The PDK used here is ASAP7 with modified .lib files: the timing, capacitance and power values were changed, while the .lef, .gds and wire RC files are unchanged. All results below are for the modified .lib, and differ from what the original PDK gives.

[src/rtl/scara_pkg.sv]
// Shared definitions for the SCARA G-code path: command opcode encoding,
// command-word field positions, sequencer state encoding and opcode legality.
package scara_pkg;

  typedef enum logic [3:0] {
    CMD_G00 = 4'd0,
    CMD_G01 = 4'd1,
    CMD_G20 = 4'd2,
    CMD_G21 = 4'd3,
    CMD_G90 = 4'd4,
    CMD_G91 = 4'd5,
    CMD_M2  = 4'd6,
    CMD_M6  = 4'd7,
    CMD_M72 = 4'd8
  } cmd_code_t;

  localparam int CMD_MSB = 31;
  localparam int CMD_LSB = 28;
  localparam int X_MSB   = 27;
  localparam int X_LSB   = 14;
  localparam int Y_MSB   = 13;
  localparam int Y_LSB   = 0;

  typedef enum logic [2:0] {
    ST_IDLE      = 3'd0,
    ST_FETCH     = 3'd1,
    ST_WAIT_DATA = 3'd2,
    ST_PRESENT   = 3'd3,
    ST_DONE      = 3'd4,
    ST_ERROR     = 3'd5
  } seq_state_t;

  // Codes above M72 are unassigned and must stop the program.
  function automatic logic is_legal_cmd(input logic [3:0] code);
    return (code <= 4'd8);
  endfunction

endpackage

[src/rtl/gcode_cmd_sequencer.sv]
// G-code command sequencer: walks the command RAM from address 0, presents
// each legal command to the controller with a valid/ready handshake and
// stops on M2, on reaching the latched program length, on an illegal opcode
// or on block. All outputs are registered from the next-state decode.
module gcode_cmd_sequencer
  import scara_pkg::*;
#(
  parameter int ADDR_W = 8
) (
  input  logic              clk,
  input  logic              reset,
  input  logic              start,
  input  logic              block,
  input  logic [ADDR_W:0]   prog_len,
  output logic              mem_rd_en,
  output logic [ADDR_W-1:0] mem_addr,
  input  logic [31:0]       mem_rdata,
  input  logic              controller_ready,
  output logic              cmd_valid,
  output logic [3:0]        cmd,
  output logic [13:0]       x_value,
  output logic [13:0]       y_value,
  output logic [ADDR_W:0]   pc,
  output logic              busy,
  output logic              done,
  output logic              error
);

  seq_state_t          r_state;
  seq_state_t          w_state_nxt;
  logic [ADDR_W:0]     r_pc;
  logic [ADDR_W:0]     w_pc_nxt;
  logic [ADDR_W:0]     w_pc_inc;
  logic [ADDR_W:0]     r_len;
  logic [ADDR_W:0]     w_len_nxt;
  logic                w_load_fields;
  logic [3:0]          w_op;
  logic [3:0]          r_cmd;
  logic [13:0]         r_x;
  logic [13:0]         r_y;
  logic                r_mem_rd_en;
  logic [ADDR_W-1:0]   r_mem_addr;
  logic                r_cmd_valid;
  logic                r_busy;
  logic                r_done;
  logic                r_error;

  assign w_op     = mem_rdata[CMD_MSB:CMD_LSB];
  assign w_pc_inc = r_pc + {{ADDR_W{1'b0}}, 1'b1};

  // Next-state, program counter and length-latch decisions.
  always_comb begin
    w_state_nxt   = r_state;
    w_pc_nxt      = r_pc;
    w_len_nxt     = r_len;
    w_load_fields = 1'b0;
    if (block) begin
      w_state_nxt = ST_IDLE;
    end else begin
      case (r_state)
        ST_IDLE, ST_DONE, ST_ERROR: begin
          if (start) begin
            w_len_nxt   = prog_len;
            w_pc_nxt    = '0;
            w_state_nxt = (prog_len == '0) ? ST_DONE : ST_FETCH;
          end else begin
            w_state_nxt = r_state;
          end
        end
        ST_FETCH: begin
          w_state_nxt = ST_WAIT_DATA;
        end
        ST_WAIT_DATA: begin
          w_load_fields = 1'b1;
          if (!is_legal_cmd(w_op)) begin
            w_state_nxt = ST_ERROR;
          end else if (w_op == CMD_M2) begin
            w_state_nxt = ST_DONE;
          end else begin
            w_state_nxt = ST_PRESENT;
          end
        end
        ST_PRESENT: begin
          if (controller_ready) begin
            w_pc_nxt    = w_pc_inc;
            w_state_nxt = (w_pc_inc == r_len) ? ST_DONE : ST_FETCH;
          end else begin
            w_state_nxt = ST_PRESENT;
          end
        end
        default: begin
          w_state_nxt = ST_IDLE;
        end
      endcase
    end
  end

  // State, counters, command fields and registered output decode.
  always_ff @(posedge clk or posedge reset) begin
    if (reset) begin
      r_state     <= ST_IDLE;
      r_pc        <= '0;
      r_len       <= '0;
      r_cmd       <= 4'd0;
      r_x         <= 14'd0;
      r_y         <= 14'd0;
      r_mem_rd_en <= 1'b0;
      r_mem_addr  <= '0;
      r_cmd_valid <= 1'b0;
      r_busy      <= 1'b0;
      r_done      <= 1'b0;
      r_error     <= 1'b0;
    end else begin
      r_state <= w_state_nxt;
      r_pc    <= w_pc_nxt;
      r_len   <= w_len_nxt;
      if (w_load_fields) begin
        r_cmd <= w_op;
        r_x   <= mem_rdata[X_MSB:X_LSB];
        r_y   <= mem_rdata[Y_MSB:Y_LSB];
      end
      if (w_state_nxt == ST_FETCH) begin
        r_mem_addr <= w_pc_nxt[ADDR_W-1:0];
      end
      r_mem_rd_en <= (w_state_nxt == ST_FETCH);
      r_cmd_valid <= (w_state_nxt == ST_PRESENT);
      r_busy      <= (w_state_nxt == ST_FETCH) || (w_state_nxt == ST_WAIT_DATA) ||
                     (w_state_nxt == ST_PRESENT);
      r_done      <= (w_state_nxt == ST_DONE);
      r_error     <= (w_state_nxt == ST_ERROR);
    end
  end

  assign mem_rd_en = r_mem_rd_en;
  assign mem_addr  = r_mem_addr;
  assign cmd_valid = r_cmd_valid;
  assign cmd       = r_cmd;
  assign x_value   = r_x;
  assign y_value   = r_y;
  assign pc        = r_pc;
  assign busy      = r_busy;
  assign done      = r_done;
  assign error     = r_error;

endmodule

[config.mk]
export PLATFORM = asap7
export DESIGN_NAME = gcode_cmd_sequencer
export DESIGN_NICKNAME = d
export VERILOG_FILES = /design/src/rtl/scara_pkg.sv /design/src/rtl/gcode_cmd_sequencer.sv
export SDC_FILE = /design/constraint.sdc
export NUM_CORES = 1
export LEC_CHECK = 0
export BUFFER_PORTS_ARGS = -buffer_cell BUFx4_ASAP7_75t_R
export CORE_UTILIZATION = 60
export CORNER = WC
export CTS_BUF_LIST = BUFx2_ASAP7_75t_R
export CTS_CLUSTER_SIZE = 25
export DETAILED_ROUTE_END_ITERATION = 10
export PLACE_DENSITY_LB_ADDON = 0.12
export SKIP_CTS_REPAIR_TIMING = 1
export SLEW_MARGIN = 20
export SYNTH_ARGS = -nofsm -noshare
export SYNTH_HDL_FRONTEND = slang
export SYNTH_SLANG_ARGS = --single-unit
export WC_NLDM_LIB_FILES = /design/modified/asap7sc7p5t_AO_RVT_SS_nldm_211120.lib /design/modified/asap7sc7p5t_INVBUF_RVT_SS_nldm_220122.lib /design/modified/asap7sc7p5t_OA_RVT_SS_nldm_211120.lib /design/modified/asap7sc7p5t_SIMPLE_RVT_SS_nldm_211120.lib /design/modified/asap7sc7p5t_SEQ_RVT_SS_nldm_220123.lib
[constraint.sdc]
# times in ps, capacitances in fF
create_clock -name clk -period 1820 [get_ports clk]
set_input_delay 364 -clock clk [delete_from_list [all_inputs] [get_ports clk]]
set_output_delay 364 -clock clk [all_outputs]
set_load 2 [all_outputs]
[asap7_excerpts/config.mk]
# From asap7/config.mk (excerpt)
# The design's config.mk overrides what is set with ?=.
export DONT_USE_CELLS          = *x1p*_ASAP7* *xp*_ASAP7*
export DONT_USE_CELLS          += SDF* ICG*
export IO_PLACER_H             ?= M4
export IO_PLACER_V             ?= M5
export MIN_ROUTING_LAYER       ?= M2
export MIN_CLK_ROUTING_LAYER   ?= M4
export MAX_ROUTING_LAYER       ?= M7
[asap7_excerpts/tech.lef]
# From asap7/lef/asap7_tech_1x_201209.lef (excerpt)
LAYER M1
  TYPE ROUTING ;
  DIRECTION VERTICAL ;
  PITCH 0.036 ;
  WIDTH 0.018 ;
END M1
LAYER M2
  TYPE ROUTING ;
  DIRECTION HORIZONTAL ;
  WIDTH 0.018 ;
  PITCH 0.045 0.036 ;
END M2
LAYER M3
  TYPE ROUTING ;
  DIRECTION VERTICAL ;
  PITCH 0.036 ;
  WIDTH 0.018 ;
END M3
LAYER M4
  TYPE ROUTING ;
  DIRECTION HORIZONTAL ;
  PITCH 0.048 ;
  WIDTH 0.024 ;
END M4
LAYER M5
  TYPE ROUTING ;
  DIRECTION VERTICAL ;
  PITCH 0.048 ;
  WIDTH 0.024 ;
END M5
LAYER M6
  TYPE ROUTING ;
  DIRECTION HORIZONTAL ;
  PITCH 0.064 ;
  WIDTH 0.032 ;
END M6
LAYER M7
  TYPE ROUTING ;
  DIRECTION VERTICAL ;
  PITCH 0.064 ;
  WIDTH 0.032 ;
  TYPE ROUTING ;
  DIRECTION VERTICAL ;
END M7
# From asap7/lef/asap7sc7p5t_28_R_1x_220121a.lef (excerpt)
SITE asap7sc7p5t
  CLASS CORE ;
  SIZE 0.054 BY 0.270 ;
END asap7sc7p5t
[asap7_excerpts/setRC.tcl]
# From asap7/setRC.tcl (excerpt)
# kohm/um and fF/um, for estimates until the routed wires are extracted.
set_layer_rc -layer M2 -resistance 4.62311E-02 -capacitance 1.84542E-01
set_layer_rc -layer M3 -resistance 3.63251E-02 -capacitance 1.53955E-01
set_layer_rc -layer M4 -resistance 2.03083E-02 -capacitance 1.89434E-01
set_layer_rc -layer M5 -resistance 1.93005E-02 -capacitance 1.71593E-01
set_layer_rc -layer M6 -resistance 1.18619E-02 -capacitance 1.76146E-01
set_layer_rc -layer M7 -resistance 1.25311E-02 -capacitance 1.47030E-01
set_wire_rc -signal -resistance 3.23151E-02 -capacitance 1.73323E-01
set_wire_rc -clock -resistance 5.13971E-02 -capacitance 1.44549E-01
[asap7_excerpts/modified/cells.lib]
/* Modified .lib (not the original ASAP7 values) */
/* An excerpt, not the whole library; the values are the modified ones that the flow read. Cells:
   for some kinds of gate, the type with the most total area after synthesis of run 1. Some cells of
   the worst setup path after synthesis of run 1 are included. Delay tables are given for some arcs
   of that path, cut to the rows and columns near its slews and loads. Where several tables fit an
   arc's edges, the slowest sets its delay; tables that set no delay on this path are left out. The
   other tables are samples, cut to their first index points. All files have the units and
   conditions of the first. Everything else is left out. */
/* /design/modified/asap7sc7p5t_AO_RVT_SS_nldm_211120.lib (modified) */
library (asap7sc7p5t_AO_RVT_SS_nldm_211120) {
  delay_model : table_lookup;
  capacitive_load_unit (1,ff);
  leakage_power_unit : "1pW";
  time_unit : "1ps";
  voltage_unit : "1V";
  input_threshold_pct_fall : 50;
  input_threshold_pct_rise : 50;
  nom_voltage : 0.63;
  output_threshold_pct_fall : 50;
  output_threshold_pct_rise : 50;
  slew_lower_threshold_pct_fall : 10;
  slew_lower_threshold_pct_rise : 10;
  slew_upper_threshold_pct_fall : 90;
  slew_upper_threshold_pct_rise : 90;
  lu_table_template (delay_template_7x7_x1) {
    variable_1 : input_net_transition;
    variable_2 : total_output_net_capacitance;
  }
  power_lut_template (power_template_7x7_x1) {
    variable_1 : input_transition_time;
    variable_2 : total_output_net_capacitance;
  }
  cell (AO21x1_ASAP7_75t_R) {
    area : 0.08748;
    leakage_power () {
      value : 2728.42;
    }
    pin (Y) {
      direction : output;
      function : "(A1 * A2) + (B)";
      timing () {
        related_pin : "B";
        timing_sense : positive_unate;
        timing_type : combinational;
        when : "(!A1 * A2)";
        cell_fall (delay_template_7x7_x1) {
          index_1 ("40, 80");
          index_2 ("0.72, 1.44");
          values ( \
            "55.0543, 61.4976", \
            "64.4963, 71.4067" \
          );
        }
      }
      internal_power () {
        related_pin : "B";
        when : "(!A1 * !A2)";
        rise_power (power_template_7x7_x1) {
          index_1 ("5, 10, 20");
          index_2 ("0.72, 1.44, 2.88");
          values ( \
            "0.0792647, 0.081865, 0.0838522", \
            "0.0769687, 0.0796695, 0.0818445", \
            "0.0727472, 0.0751369, 0.0778428" \
          );
        }
      }
    }
    pin (A1) {
      direction : input;
      capacitance : 0.442475;
      rise_capacitance : 0.442475;
      fall_capacitance : 0.436072;
    }
    pin (A2) {
      direction : input;
      capacitance : 0.454297;
      rise_capacitance : 0.454092;
      fall_capacitance : 0.454297;
    }
    pin (B) {
      direction : input;
      capacitance : 0.455061;
      rise_capacitance : 0.451793;
      fall_capacitance : 0.455061;
    }
  }
  cell (AO32x1_ASAP7_75t_R) {
    area : 0.11664;
    pin (Y) {
      direction : output;
      function : "(A1 * A2 * A3) + (B1 * B2)";
      timing () {
        related_pin : "B1";
        timing_sense : positive_unate;
        timing_type : combinational;
        when : "(A1 * A2 * !A3 * B2)";
        cell_fall (delay_template_7x7_x1) {
          index_1 ("10, 20");
          index_2 ("0.72, 1.44");
          values ( \
            "60.5955, 67.9144", \
            "64.3118, 71.6464" \
          );
        }
      }
    }
    pin (A1) {
      direction : input;
      capacitance : 0.401601;
      rise_capacitance : 0.399131;
      fall_capacitance : 0.401601;
    }
    pin (A2) {
      direction : input;
      capacitance : 0.329254;
      rise_capacitance : 0.329254;
      fall_capacitance : 0.326948;
    }
    pin (A3) {
      direction : input;
      capacitance : 0.370792;
      rise_capacitance : 0.370792;
      fall_capacitance : 0.367507;
    }
    pin (B1) {
      direction : input;
      capacitance : 0.357237;
      rise_capacitance : 0.357237;
      fall_capacitance : 0.357035;
    }
    pin (B2) {
      direction : input;
      capacitance : 0.320861;
      rise_capacitance : 0.320861;
      fall_capacitance : 0.317257;
    }
  }
}
/* /design/modified/asap7sc7p5t_INVBUF_RVT_SS_nldm_220122.lib (modified) */
library (asap7sc7p5t_INVBUF_RVT_SS_nldm_211120) {
  lu_table_template (delay_template_7x7_x1) {
    variable_1 : input_net_transition;
    variable_2 : total_output_net_capacitance;
  }
  cell (BUFx2_ASAP7_75t_R) {
    area : 0.0729;
    leakage_power () {
      value : 4299.85;
    }
    pin (Y) {
      direction : output;
      function : "A";
      timing () {
        related_pin : "A";
        timing_sense : positive_unate;
        timing_type : combinational;
        cell_rise (delay_template_7x7_x1) {
          index_1 ("40, 80, 160");
          index_2 ("2.88, 5.76");
          values ( \
            "61.314, 75.4446", \
            "76.4113, 90.727", \
            "97.3919, 111.817" \
          );
        }
      }
    }
    pin (A) {
      direction : input;
      capacitance : 0.390005;
      rise_capacitance : 0.390005;
      fall_capacitance : 0.389909;
    }
  }
  cell (INVx1_ASAP7_75t_R) {
    area : 0.04374;
    leakage_power () {
      value : 1824.47;
    }
    pin (Y) {
      direction : output;
      function : "!A";
      timing () {
        related_pin : "A";
        timing_sense : negative_unate;
        timing_type : combinational;
        cell_rise (delay_template_7x7_x1) {
          index_1 ("40, 80");
          index_2 ("2.88, 5.76");
          values ( \
            "45.3941, 68.0766", \
            "61.4065, 86.7624" \
          );
        }
      }
    }
    pin (A) {
      direction : input;
      capacitance : 0.555615;
      rise_capacitance : 0.555615;
      fall_capacitance : 0.554988;
    }
  }
}
/* /design/modified/asap7sc7p5t_OA_RVT_SS_nldm_211120.lib (modified) */
library (asap7sc7p5t_OA_RVT_SS_nldm_211120) {
  lu_table_template (delay_template_7x7_x1) {
    variable_1 : input_net_transition;
    variable_2 : total_output_net_capacitance;
  }
  power_lut_template (power_template_7x7_x1) {
    variable_1 : input_transition_time;
    variable_2 : total_output_net_capacitance;
  }
  cell (OA21x2_ASAP7_75t_R) {
    area : 0.10206;
    leakage_power () {
      value : 4841.62;
    }
    pin (Y) {
      direction : output;
      function : "(A1 * B) + (A2 * B)";
      internal_power () {
        related_pin : "B";
        when : "(!A1 * A2)";
        rise_power (power_template_7x7_x1) {
          index_1 ("5, 10");
          index_2 ("1.44, 2.88");
          values ( \
            "0.1115, 0.116398", \
            "0.10994, 0.114665" \
          );
        }
      }
    }
    pin (A1) {
      direction : input;
      capacitance : 0.441184;
      rise_capacitance : 0.437165;
      fall_capacitance : 0.441184;
    }
    pin (A2) {
      direction : input;
      capacitance : 0.466915;
      rise_capacitance : 0.466915;
      fall_capacitance : 0.466245;
    }
    pin (B) {
      direction : input;
      capacitance : 0.457183;
      rise_capacitance : 0.457183;
      fall_capacitance : 0.45197;
    }
  }
  cell (OAI21x1_ASAP7_75t_R) {
    area : 0.11664;
    pin (Y) {
      direction : output;
      function : "(!A1 * !A2) + (!B)";
      timing () {
        related_pin : "B";
        timing_sense : negative_unate;
        timing_type : combinational;
        when : "(!A1 * A2)";
        cell_fall (delay_template_7x7_x1) {
          index_1 ("40, 80");
          index_2 ("2.88, 5.76, 11.52");
          values ( \
            "27.3219, 37.9132, 58.6594", \
            "36.2813, 49.2305, 70.3891" \
          );
        }
      }
    }
    pin (A1) {
      direction : input;
      capacitance : 0.884286;
      rise_capacitance : 0.884286;
      fall_capacitance : 0.875893;
    }
    pin (A2) {
      direction : input;
      capacitance : 0.751956;
      rise_capacitance : 0.751956;
      fall_capacitance : 0.750349;
    }
    pin (B) {
      direction : input;
      capacitance : 1.0041;
      rise_capacitance : 1.00331;
      fall_capacitance : 1.0041;
    }
  }
}
/* /design/modified/asap7sc7p5t_SIMPLE_RVT_SS_nldm_211120.lib (modified) */
library (asap7sc7p5t_SIMPLE_RVT_SS_nldm_211120) {
  lu_table_template (delay_template_7x7_x1) {
    variable_1 : input_net_transition;
    variable_2 : total_output_net_capacitance;
  }
  cell (AND3x1_ASAP7_75t_R) {
    area : 0.08748;
    leakage_power () {
      value : 4040.9;
    }
    pin (Y) {
      direction : output;
      function : "(A * B * C)";
      timing () {
        related_pin : "A";
        timing_sense : positive_unate;
        timing_type : combinational;
        cell_rise (delay_template_7x7_x1) {
          index_1 ("5, 10");
          index_2 ("0.72, 1.44");
          values ( \
            "27.1849, 32.1303", \
            "28.2111, 33.1272" \
          );
        }
      }
    }
    pin (A) {
      direction : input;
      capacitance : 0.554155;
      rise_capacitance : 0.552516;
      fall_capacitance : 0.554155;
    }
    pin (B) {
      direction : input;
      capacitance : 0.516244;
      rise_capacitance : 0.516244;
      fall_capacitance : 0.507004;
    }
    pin (C) {
      direction : input;
      capacitance : 0.515446;
      rise_capacitance : 0.515446;
      fall_capacitance : 0.50442;
    }
  }
  cell (NAND2x1_ASAP7_75t_R) {
    area : 0.08748;
    leakage_power () {
      value : 2172.39;
    }
    pin (Y) {
      direction : output;
      function : "(!A) + (!B)";
      timing () {
        related_pin : "A";
        timing_sense : negative_unate;
        timing_type : combinational;
        cell_rise (delay_template_7x7_x1) {
          index_1 ("5, 10, 20");
          index_2 ("0.72, 1.44, 2.88");
          values ( \
            "12.2279, 16.1052, 23.6965", \
            "13.5711, 17.4817, 25.1044", \
            "16.461, 20.3478, 27.9708" \
          );
        }
      }
    }
    pin (A) {
      direction : input;
      capacitance : 0.860156;
      rise_capacitance : 0.860156;
      fall_capacitance : 0.829951;
    }
    pin (B) {
      direction : input;
      capacitance : 0.859733;
      rise_capacitance : 0.859647;
      fall_capacitance : 0.859733;
    }
  }
  cell (NOR2x1_ASAP7_75t_R) {
    area : 0.08748;
    leakage_power () {
      value : 3814.13;
    }
    pin (Y) {
      direction : output;
      function : "(!A * !B)";
      timing () {
        related_pin : "A";
        timing_sense : negative_unate;
        timing_type : combinational;
        cell_rise (delay_template_7x7_x1) {
          index_1 ("5, 10");
          index_2 ("0.72, 1.44, 2.88");
          values ( \
            "17.8492, 23.8013, 35.5757", \
            "19.9383, 25.9346, 37.7573" \
          );
        }
      }
    }
    pin (A) {
      direction : input;
      capacitance : 0.921401;
      rise_capacitance : 0.89483;
      fall_capacitance : 0.921401;
    }
    pin (B) {
      direction : input;
      capacitance : 0.936541;
      rise_capacitance : 0.936541;
      fall_capacitance : 0.934852;
    }
  }
  cell (OR2x2_ASAP7_75t_R) {
    area : 0.08748;
    leakage_power () {
      value : 5174.61;
    }
    pin (Y) {
      direction : output;
      function : "(A) + (B)";
      timing () {
        related_pin : "B";
        timing_sense : positive_unate;
        timing_type : combinational;
        cell_fall (delay_template_7x7_x1) {
          index_1 ("10, 20");
          index_2 ("1.44, 2.88");
          values ( \
            "36.3314, 41.6056", \
            "39.1828, 44.4695" \
          );
        }
      }
    }
    pin (A) {
      direction : input;
      capacitance : 0.496686;
      rise_capacitance : 0.487875;
      fall_capacitance : 0.496686;
    }
    pin (B) {
      direction : input;
      capacitance : 0.511162;
      rise_capacitance : 0.511162;
      fall_capacitance : 0.510106;
    }
  }
  cell (TIEHIx1_ASAP7_75t_R) {
    area : 0.04374;
    leakage_power () {
      value : 1.71535;
    }
    pin (H) {
      direction : output;
      function : "1";
    }
  }
  cell (XNOR2x2_ASAP7_75t_R) {
    area : 0.16038;
    leakage_power () {
      value : 8134.3;
    }
    pin (Y) {
      direction : output;
      function : "(A * B) + (!A * !B)";
      timing () {
        related_pin : "A";
        timing_sense : positive_unate;
        timing_type : combinational;
        when : "B";
        cell_rise (delay_template_7x7_x1) {
          index_1 ("5, 10, 20");
          index_2 ("1.44, 2.88");
          values ( \
            "43.505, 51.5338", \
            "45.3105, 53.3421", \
            "48.8689, 56.8859" \
          );
        }
      }
    }
    pin (A) {
      direction : input;
      capacitance : 0.748819;
      rise_capacitance : 0.748143;
      fall_capacitance : 0.748819;
    }
    pin (B) {
      direction : input;
      capacitance : 0.712797;
      rise_capacitance : 0.712797;
      fall_capacitance : 0.642128;
    }
  }
}
/* /design/modified/asap7sc7p5t_SEQ_RVT_SS_nldm_220123.lib (modified) */
library (asap7sc7p5t_SEQ_RVT_SS_nldm_220123) {
  lu_table_template (delay_template_7x7) {
    variable_1 : input_net_transition;
    variable_2 : total_output_net_capacitance;
  }
  power_lut_template (passive_power_template_7x1) {
    variable_1 : input_transition_time;
  }
  cell (DFFASRHQNx1_ASAP7_75t_R) {
    area : 0.37908;
    leakage_power () {
      value : 8849.7;
    }
    pin (QN) {
      direction : output;
      function : "IQN";
      timing () {
        related_pin : "CLK";
        timing_sense : non_unate;
        timing_type : rising_edge;
        cell_rise (delay_template_7x7) {
          index_1 ("5, 10, 20");
          index_2 ("0.72, 1.44");
          values ( \
            "67.87, 75.1877", \
            "69.5278, 76.8587", \
            "72.8743, 80.2122" \
          );
        }
      }
    }
    pin (CLK) {
      direction : input;
      capacitance : 0.386244;
      rise_capacitance : 0.386244;
      fall_capacitance : 0.385722;
      internal_power () {
        when : "(!D * !RESETN * !SETN * !QN)";
        rise_power (passive_power_template_7x1) {
          index_1 ("5, 10");
          values ( \
            "0.244108, 0.2423" \
          );
        }
      }
    }
    pin (D) {
      direction : input;
      capacitance : 0.469752;
      rise_capacitance : 0.469752;
      fall_capacitance : 0.464307;
    }
    pin (RESETN) {
      direction : input;
      capacitance : 0.626582;
      rise_capacitance : 0.626582;
      fall_capacitance : 0.623949;
    }
    pin (SETN) {
      direction : input;
      capacitance : 0.913505;
      rise_capacitance : 0.913505;
      fall_capacitance : 0.913051;
    }
    ff (IQN,IQNN) {
      clear : "!SETN";
      clocked_on : "CLK";
      next_state : "!D";
      preset : "!RESETN";
    }
  }
}
# results with the modified .lib
### Cells and area after synthesis of run 1, for the excerpt's cell types

Cells by type:

| cell | count | area (um^2) |
|---|---|---|
| DFFASRHQNx1 | 66 | 25.019 |
| OA21x2 | 55 | 5.613 |
| AO21x1 | 47 | 4.112 |
| INVx1 | 68 | 2.974 |
| BUFx2 | 23 | 1.677 |
| NAND2x1 | 14 | 1.225 |
| OAI21x1 | 9 | 1.050 |
| XNOR2x2 | 6 | 0.962 |
| OR2x2 | 10 | 0.875 |
| AND3x1 | 9 | 0.787 |
| NOR2x1 | 7 | 0.612 |
| AO32x1 | 2 | 0.233 |
| TIEHIx1 | 1 | 0.044 |
| types not in the excerpt (18) | 46 | 5.468 |
| total | 363 | 50.651 |

### Cell delays on the worst setup path before layout of run 1

No wires, ideal clock.

| start of the path | value |
|---|---|
| kind | input -> register |
| input arrival | 364.0 ps |

Arc by arc:

| cell | arc | edges | input transition (ps) | fanout | output load (fF) | cell delay (ps) | output arrival (ps) |
|---|---|---|---|---|---|---|---|
| BUFx2 | A -> Y | fall -> fall | 0.0 | 7 | 5.20 | 54.1 | 418.1 |
| INVx1 | A -> Y | fall -> rise | 48.0 | 4 | 2.92 | 48.9 | 467.0 |
| BUFx2 | A -> Y | rise -> rise | 63.8 | 10 | 5.17 | 81.6 | 548.7 |
| OAI21x1 | B -> Y | rise -> fall | 63.1 | 8 | 4.00 | 37.2 | 585.8 |
| AO21x1 | B -> Y | fall -> fall | 44.8 | 1 | 0.36 | 52.9 | 638.7 |
| AO32x1 | B1 -> Y | fall -> fall | 17.4 | 1 | 0.39 | 60.0 | 698.7 |
| BUFx2 | A -> Y | fall -> fall | 22.1 | 2 | 0.97 | 47.0 | 745.7 |
| OR2x2 | B -> Y | fall -> fall | 18.7 | 1 | 0.45 | 35.2 | 780.9 |
| OA21x2 | B -> Y | fall -> fall | 12.9 | 1 | 0.46 | 20.5 | 801.4 |

| end of the path | value |
|---|---|
| data arrival time | 801.4 ps |
| required time | 1809.9 ps |
| setup slack | 1008.5 ps |

# results with the modified .lib
==> results of run 1 <==
==> Yosys cell counts, drive strengths merged <==
cell type and number:
AND2 6, AND3 9, AND4 1, AND5 1, AO21 48, AO22 1
AO221 1, AO32 2, AOI21 4, AOI211 2, AOI22 2, BUF 27
DFFASRHQN 66, INV 69, NAND2 14, NAND3 1, NOR2 7, OA21 55
OA211 1, OAI21 9, OR2 10, OR3 7, OR4 7, TIEHI 1
XNOR2 9, XOR2 3
==> state kept, by name, indices dropped and copies added (netlist names), 3 cells and up <==
register and flops:
y_value 14, mem_addr 8, pc 9, r_state 3
x_value 14, cmd 4, r_len 9
==> cell type report <==
type | instances | share of cell area, %
tie | 66 | 4.42
sequential | 66 | 38.3
multi-input combinational | 200 | 31.1
clock inverter | 6 | 0.580
clock buffer | 10 | 1.12
tap | 66 | 2.95
timing repair buffer | 105 | 16.8
inverter | 69 | 4.77
==> worst min path at each step <==
| stage | from | to | slack (ps) | cells past startpoint |
|---|---|---|---|---|
| floorplan | r_len[7]$_DFFE_PP0P_ | r_len[7]$_DFFE_PP0P_ | 86 | 2 |
| global placement | r_len[7]$_DFFE_PP0P_ | r_len[7]$_DFFE_PP0P_ | 89 | 2 |
| detailed placement | r_len[7]$_DFFE_PP0P_ | r_len[7]$_DFFE_PP0P_ | 91 | 2 |
| CTS | r_len[7]$_DFFE_PP0P_ | r_len[7]$_DFFE_PP0P_ | 90 | 2 |
| global route | r_len[7]$_DFFE_PP0P_ | r_len[7]$_DFFE_PP0P_ | 92 | 2 |
| finish | r_len[7]$_DFFE_PP0P_ | r_len[7]$_DFFE_PP0P_ | 89 | 2 |
==> metrics by stage <==
step / power [mW] / cells
after global placement: 0.118 / 568
final: 0.133 / 588
after CTS: 0.134 / 584
after detailed placement: 0.119 / 568
after floorplan: 0.101 / 428
after global routing: 0.138 / 588
==> metal layers <==
| metal | share of wire [%] | wire, um |
|---|---|---|
| M2 | 34 | 334 |
| M3 | 46 | 452 |
| M5 | 7.8 | 77 |
| M4 | 13 | 125 |
| M7 | 0 | 0 |
| M6 | 0 | 0 |
==> layout by cell type (no fill, tap or decap), drive strengths merged <==
cell,count
BUF,115
INV,75
DFFASRHQN,66
TIEHI,66
OA21,55
AO21,48
NAND2,14
OR2,10
AND3,9
OAI21,9
XNOR2,9
OR3,7
OR4,7
NOR2,7
AND2,6
AOI21,4
XOR2,3
AOI22,2
AOI211,2
AO32,2
OA211,1
NAND3,1
AND4,1
AND5,1
AO22,1
AO221,1
==> worst min-delay path, stage by stage (launching register included) <==
cell	delay, ps
DFFASRHQNx1	89
NAND2x1	13
OA21x2	19
==> cells by family after synthesis <==
family          after synthesis  share of synthesized area (%)
buf+inv                      96                           10.4
xor+xnor                     12                           3.89
flops                        66                           49.4
other cells                   1                         0.0864
simple gates                 63                           11.3
compound gates              125                           24.9
==> power by group <==
part	total, mW	switching, mW	internal, mW
clock network	0.0148	0.0107	0.00412
logic	0.0582	0.0254	0.0317
registers	0.0600	0.00483	0.0548
total	0.133	0.0410	0.0906
==> results.txt, run 1 <==
outcome = complete, no violations
CTS tree = built
dpl ws = 890 ps
Worst-Skew Late Latency = 136 ps
Hold Violations, Final = 0
sequential share of the synthesized area = 49.4%
via/cell ratio = 6.26
# port buffers = 99
RSZ-0062 raised after global routing = false
Avg WL per Cell = 1.68 um
M2 GRT Util = 23.0%
worst hold slack = 88.8 ps
final design utilization = 80.4%
Data required, critical path = 1921 ps
Synth Register Bits = 66
Area after DPL = 63.7 um^2
Synth top area share = 49.4%
Worst Reg-to-Reg Cells = 8
M4 track demand over resource = 3.05%
Nets = 563
vias in the first global route = 3,430
slowest CP cell = AO221x1
final wirelength = 989 um
Least-Margin Pin Slew = 217 ps
Worst setup SP type = input port
Fin Setup TNS = 0 ps
antenna violation net count after detailed routing = 0
cell class contributing the biggest share of worst-path delay = compound AO/OA/AOI/OAI gates
Final WS setup = 1032 ps
crit path to = mem_addr[7]$_DFFE_PP0P_
Ys Warns = 1
die area = 125 um^2
TritonCTS Buffers = 9
Slew headroom = 32.2%
R2R Path Start = pc[0]$_DFF_PP0_
Critical R2R Capture = mem_addr[7]$_DFFE_PP0P_
GR Layer Usage M3 = 18.5%
Slew Viols, Final = 0
num ports = 100
main area contributors after synthesis = DFFASRHQNx1 (49%), OA21x2 (11%), AO21x1 (8.1%)
total core area = 81.3 um^2
Starting Density = 62.3%
worst path arrival time = 889 ps
worst path bufs/invs = 1
Cells after Synth = 363
Leak = 1480 nW
mean post-synth cell area = 0.140 um^2
Antenna diodes = 0
Max VDD drop = 0.754 mV
CP Cell Sequence = BUFx4 -> OR4x1 -> OR4x1 -> AO21x1 -> OAI21x1 -> AO22x1 -> AO221x1 -> OR2x2 -> OA21x2
worst setup path class = in -> reg
FF/Latch Area = 25.0 um^2
Multi-input gate area = 20.3 um^2
# DRC = 0
post-route clock period utilization = 43.3%
CP Capture Type = register
critical path fanouts, max = 9
leading area contributor after synthesis = DFFASRHQNx1
CTS root buf = BUFx2
GRT busiest layer = M2
CP max stage delay = 117 ps
clock skew = 16.1 ps
grt ovf = 0
Tmin final = 788 ps
share of cells above drive strength 1 = 39.3%
Max Root-Sink Buffers = 2
H-Tree Depth = 3
fill cell count = 385
Cell Area, Synth = 50.7 um^2
count of final setup violators = 0
Final HPWL DP = 744 um
most frequent CP cell = OR4x1
pin count of the biggest net entering global routing = 67
# rows = 33
max frequency = 1270 MHz
Synth-to-Final Area Change = 29.0%
PD cells = 2040 nW/um^2
# clock sinks = 66
first-pass GRT wire length = 1600 um
TritonRoute pass-1 iters = 4
Tightest Hold Check Type = reg -> reg
DIE HEIGHT = 11.2 um
crit path from = prog_len[2]
vias = 3,682
RePlAce Congestion = 0.549
max cap viols = 0
Levels on crit path = 9
R2R setup slack = 1090 ps
GRT Total Usage = 9.90%
die width = 11.2 um
design area = 65.3 um^2
DR iter-0 viols = 81
clock-pin slew on the worst setup and hold paths = 63 ps
Cell variety after synth = 31
Power figures use the tool's default switching activity.
==> inputs of run 2 (changes only) <==
--- a/config.mk
+++ b/config.mk
@@ -6,7 +6,7 @@
 export NUM_CORES = 1
 export LEC_CHECK = 0
 export BUFFER_PORTS_ARGS = -buffer_cell BUFx4_ASAP7_75t_R
-export CORE_UTILIZATION = 60
+export CORE_UTILIZATION = 56
 export CORNER = WC
 export CTS_BUF_LIST = BUFx2_ASAP7_75t_R
 export CTS_CLUSTER_SIZE = 25
==> constraint.sdc (replaced) <==
# times in ps, capacitances in fF
create_clock -name clk -period 783 [get_ports clk]
set_input_delay 156.6 -clock clk [delete_from_list [all_inputs] [get_ports clk]]
set_output_delay 156.6 -clock clk [all_outputs]
set_load 2 [all_outputs]
# results with the modified .lib
==> results.txt, run 2 (synthesized netlist as in run 1, its figures left out) <==
count of final setup violators = 0 (unchanged)
combinational share of power = 43.8% (about the same)
die width = 11.5 um (+2.9%)
worst path arrival time = 826 ps (-63 ps)
Tightest Hold Check Type = in -> reg
Slew Viols, Final = 0 (unchanged)
outcome = complete, no violations
CP max stage delay = 125 ps (+8 ps)
Int Pwr = 0.210 mW (+130%)
Least-Margin Pin Slew = 216 ps (-1.09 ps)
TritonRoute pass-1 iters = 4 (unchanged)
# port buffers = 99 (unchanged)
H-Tree Depth = 3 (unchanged)
RePlAce Congestion = 0.566 (+3.2%)
Hold Violations, Final = 0 (unchanged)
num ports = 100 (unchanged)
CTS tree = built
vias = 3,714 (+0.87%)
Nets = 563 (unchanged)
Fin Setup TNS = 0 ps (unchanged)
Avg WL per Cell = 1.69 um (+0.33%)
worst path bufs/invs = 1 (unchanged)
# rows = 34 (+3.0%)
Max Root-Sink Buffers = 2 (unchanged)
clock-pin slew on the worst setup and hold paths = 69 ps (+6 ps)
Area after DPL = 64.3 um^2 (+1.0%)
sw frac = 30.7% (-0.075 points)
design area = 65.3 um^2 (about the same)
antenna violation net count after detailed routing = 0 (unchanged)
cell class contributing the biggest share of worst-path delay = compound AO/OA/AOI/OAI gates
Switch Pwr = 0.0939 mW (+130%)
CTS root buf = BUFx2
worst setup path class = reg -> reg
clock power share = 10.7% (-0.5 points)
die area = 132 um^2 (+5.9%)
commonest non-fill, non-tap cell in the layout = BUFx4
# clock sinks = 66 (unchanged)
RSZ-0062 raised after global routing = false
Max VDD drop = 1.81 mV (+140%)
clock skew = 12.5 ps (-3.66 ps)
WL M4 = 88 um (-30%)
GRT Total Usage = 9.43% (-0.47 points)
share of cells above drive strength 1 = 39.0% (-0.31 points)
slowest CP cell = AO221x1
total core area = 86.8 um^2 (+6.7%)
Worst setup SP type = register
Reg power frac = 45.5% (+0.4 points)
Antenna diodes = 0 (unchanged)
Tmin final = 718 ps
PnR Total Power = 0.306 mW (+130%)
TritonCTS Buffers = 9 (unchanged)
grt ovf = 0 (unchanged)
first-pass GRT wire length = 1640 um (+2.4%)
commonest cells after routing, fill and taps aside = BUFx4 (99), INVx1 (68), DFFASRHQNx1 (66), TIEHIx1 (66), OA21x2 (55)
vias in the first global route = 3,478 (+1.4%)
CP Capture Type = register
Final HPWL DP = 762 um (+2.4%)
Starting Density = 58.4% (-3.9 points)
PD cells = 4680 nW/um^2 (+130%)
CP Cell Sequence = OR4x1 -> NOR2x1 -> XNOR2x2 -> AND5x1 -> AO21x1 -> AO221x1 -> INVx5 -> AO21x2
M3 WL = 467 um (+3.3%)
post-route clock period utilization = 91.7%
pin count of the biggest net entering global routing = 67 (unchanged)
# DRC = 0 (unchanged)
DR iter-0 viols = 130 (+60%)
Worst-Skew Late Latency = 133 ps (-3 ps)
final wirelength = 994 um (+0.51%)
critical path fanouts, max = 10 (+1)
Synth-to-Final Area Change = 29.0% (about the same)
WL M2 = 366 um (+9.6%)
Data required, critical path = 891 ps (-1029 ps)
via/cell ratio = 6.31 (+0.70%)
Leak = 1480 nW (about the same)
DIE HEIGHT = 11.5 um (+2.9%)
max frequency = 1390 MHz
Slew headroom = 32.6% (+0.34 points)
max cap viols = 0 (unchanged)
run 2: cell types whose count changed in the layout (fill, tap and decap cells not counted):
cell   delta
INVx2     -3
BUFx2     +1
INVx1     +1
INVx3     +1
INVx4     -1
run 2: area by class of cell:
class,count,area [um^2]
clock buffer,11,0.802
clock inverter,4,0.233
fill,458,21.4
inverter,69,3.12
multi-input combinational,200,20.3
sequential,66,25.0
tap,68,1.98
tie,66,2.89
timing repair buffer,105,11.0
run 2: final timing paths:
check | start | endpoint | slack [ps] | cells after the start
min in group asynchronous | reset | mem_addr[2]$_DFFE_PP0P_ | 127 | 3
setup / recovery | pc[2]$_DFF_PP0_ | mem_addr[0]$_DFFE_PP0P_ | 65 | 8
max in group asynchronous | reset | cmd[2]$_DFFE_PP0P_ | 586 | 3
setup reg to reg | pc[2]$_DFF_PP0_ | mem_addr[0]$_DFFE_PP0P_ | 65 | 8
hold / removal | mem_rdata[3] | y_value[3]$_DFFE_PP0P_ | 66 | 2
hold reg to reg | r_len[8]$_DFFE_PP0P_ | r_len[8]$_DFFE_PP0P_ | 90 | 2
run 2: layer usage:
metal | global-route usage, % | vias to the layer above | share of wire, %
M1 | - | 1404 | -
M2 | 21.5 | 2001 | 37
M3 | 17.8 | 238 | 47
M4 | 2.54 | 71 | 8.9
M5 | 4.91 | 0 | 7.1
M6 | 0 | 0 | 0
M7 | 0 | - | 0
run 2: per-stage QoR:
step	std cells	hold slack, ps	util (%)	worst slack, ps
3_5_place_dp	574	91.4	74.1	69.6
2_1_floorplan	428	86.0	-	135
4_1_cts	589	62.7	75.3	70.6
5_1_grt	589	54.5	75.3	47.3
6_report	589	66.4	75.3	65.1
3_3_place_gp	572	91.4	73.8	81.1
run 2: power by group through the flow:
| stage | Clock, mW | Sequential, mW | Combinational [mW] |
|---|---|---|---|
| 2_1_floorplan | 0 | 0.139 | 0.0939 |
| 3_3_place_gp | 0 | 0.142 | 0.132 |
| 3_5_place_dp | 0 | 0.142 | 0.135 |
| 4_1_cts | 0.0327 | 0.139 | 0.135 |
| 5_1_grt | 0.0351 | 0.141 | 0.141 |
| 6_report | 0.0326 | 0.139 | 0.134 |
==> inputs of run 3 (changes only) <==
--- a/config.mk
+++ b/config.mk
@@ -6,6 +6,7 @@
 export NUM_CORES = 1
 export LEC_CHECK = 0
 export BUFFER_PORTS_ARGS = -buffer_cell BUFx4_ASAP7_75t_R
+export CORE_MARGIN = 2
 export CORE_UTILIZATION = 56
 export CORNER = WC
 export CTS_BUF_LIST = BUFx2_ASAP7_75t_R
# results with the modified .lib
==> results.txt, run 3 (synthesized netlist as in run 1, its figures left out) <==
GRT Total Usage = 7.27% (-2.2 points)
RSZ-0062 raised after global routing = false
commonest cells after routing, fill and taps aside = BUFx4 (99), INVx1 (67), DFFASRHQNx1 (66), TIEHIx1 (66), OA21x2 (55)
DIE HEIGHT = 13.5 um (+17%)
Hold Violations, Final = 0 (unchanged)
H-Tree Depth = 3 (unchanged)
CTS tree = built
max cap viols = 0 (unchanged)
vias in the first global route = 3,396 (-2.4%)
Max Root-Sink Buffers = 2 (unchanged)
Least-Margin Pin Slew = 219 ps (+3.49 ps)
post-route clock period utilization = 91.5% (-0.18 points)
Tmin final = 716 ps (-1.42 ps)
CTS root buf = BUFx2
clock-pin slew on the worst setup and hold paths = 68 ps (about the same)
first-pass GRT wire length = 1710 um (+4.5%)
clock skew = 12.2 ps (-0.217 ps)
num ports = 100 (unchanged)
Data required, critical path = 890 ps (about the same)
# rows = 34 (unchanged)
Antenna diodes = 0 (unchanged)
Leak = 1480 nW (unchanged)
PnR Total Power = 0.307 mW (+0.24%)
Tightest Hold Check Type = in -> reg
PD cells = 4690 nW/um^2 (+0.24%)
total core area = 86.8 um^2 (unchanged)
outcome = complete, no violations
antenna violation net count after detailed routing = 0 (unchanged)
final wirelength = 1100 um (+10%)
TritonCTS Buffers = 9 (unchanged)
Synth-to-Final Area Change = 29.0% (unchanged)
RePlAce Congestion = 0.557 (-1.6%)
Worst setup SP type = register
max frequency = 1400 MHz (+0.20%)
Slew headroom = 31.5% (-1.1 points)
Worst-Skew Late Latency = 132 ps (about the same)
Avg WL per Cell = 1.86 um (+10%)
commonest non-fill, non-tap cell in the layout = BUFx4
via/cell ratio = 6.21 (-1.5%)
grt ovf = 0 (unchanged)
die area = 183 um^2 (+38%)
CP Capture Type = register
worst path arrival time = 823 ps (-3 ps)
Starting Density = 58.4% (unchanged)
count of final setup violators = 0 (unchanged)
Fin Setup TNS = 0 ps (unchanged)
pin count of the biggest net entering global routing = 67 (unchanged)
Max VDD drop = 1.94 mV (+7.4%)
# DRC = 0 (unchanged)
# port buffers = 99 (unchanged)
Slew Viols, Final = 0 (unchanged)
die width = 13.5 um (+17%)
Final HPWL DP = 852 um (+12%)
share of cells above drive strength 1 = 39.2% (+0.19 points)
TritonRoute pass-1 iters = 4 (unchanged)
DR iter-0 viols = 97 (-25%)
vias = 3,659 (-1.5%)
worst setup path class = reg -> reg
Nets = 563 (unchanged)
critical path fanouts, max = 10 (unchanged)
R2R setup slack = 67 ps (about the same)
# clock sinks = 66 (unchanged)
==> run 3: changes by cell type in the layout (fill, tap and decap cells not counted) <==
cell,change
INVx3,-1
INVx2,+2
INVx1,-1
==> run 3: path summary, 6_finish.rpt <==
kind	start	to	depth (start not counted)
setup / recovery	pc[2]$_DFF_PP0_	mem_addr[0]$_DFFE_PP0P_	8
hold / removal	mem_rdata[26]	x_value[12]$_DFFE_PP0P_	2
setup reg to reg	pc[2]$_DFF_PP0_	mem_addr[0]$_DFFE_PP0P_	8
hold reg to reg	r_len[0]$_DFFE_PP0P_	r_len[0]$_DFFE_PP0P_	2
max in group asynchronous	reset	x_value[6]$_DFFE_PP0P_	3
min in group asynchronous	reset	mem_addr[0]$_DFFE_PP0P_	3
==> run 3: report_power, final <==
| part | total, mW | internal (mW) | switching, mW |
|---|---|---|---|
| logic | 0.135 | 0.0737 | 0.0598 |
| clock network | 0.0329 | 0.00928 | 0.0236 |
| registers | 0.139 | 0.127 | 0.0114 |
==> run 3: through the flow <==
stage | utilization [%] | hold WS, ps | area [um^2] | instances | worst slack (ps)
after global placement | 73.8 | 91.5 | 64.0 | 572 | 81.7
after CTS | 75.0 | 64.7 | 65.0 | 587 | 62.5
after detailed placement | 73.8 | 92.7 | 64.0 | 572 | 71.8
after floorplan | - | 86.0 | 53.5 | 428 | 135
final | 75.3 | 68.3 | 65.3 | 589 | 66.6
after global routing | 75.3 | 50.9 | 65.3 | 589 | 40.8
==> run 3: cell type report <==
class                      count  area [um^2]
tie                           66         2.89
sequential                    66         25.0
timing repair buffer         105         11.0
fill                         477         21.4
tap                           68         1.98
inverter                      69         3.12
clock inverter                 4        0.233
clock buffer                  11        0.802
multi-input combinational    200         20.3
==> run 3: per-layer routing <==
layer	GRT usage (%)	routed length (um)
M2	15.6	389
M3	13.6	494
M4	3.12	129
M5	3.58	82
M6	0	0
M7	0	0
==> run 3: critical path, cell delays in order, from the launching register on <==
cell	delay [ps]
DFFASRHQNx1	117
OR4x1	115
NOR2x1	61
XNOR2x2	91
AND5x1	32
AO21x1	49
AO221x1	124
INVx5	43
AO21x2	57
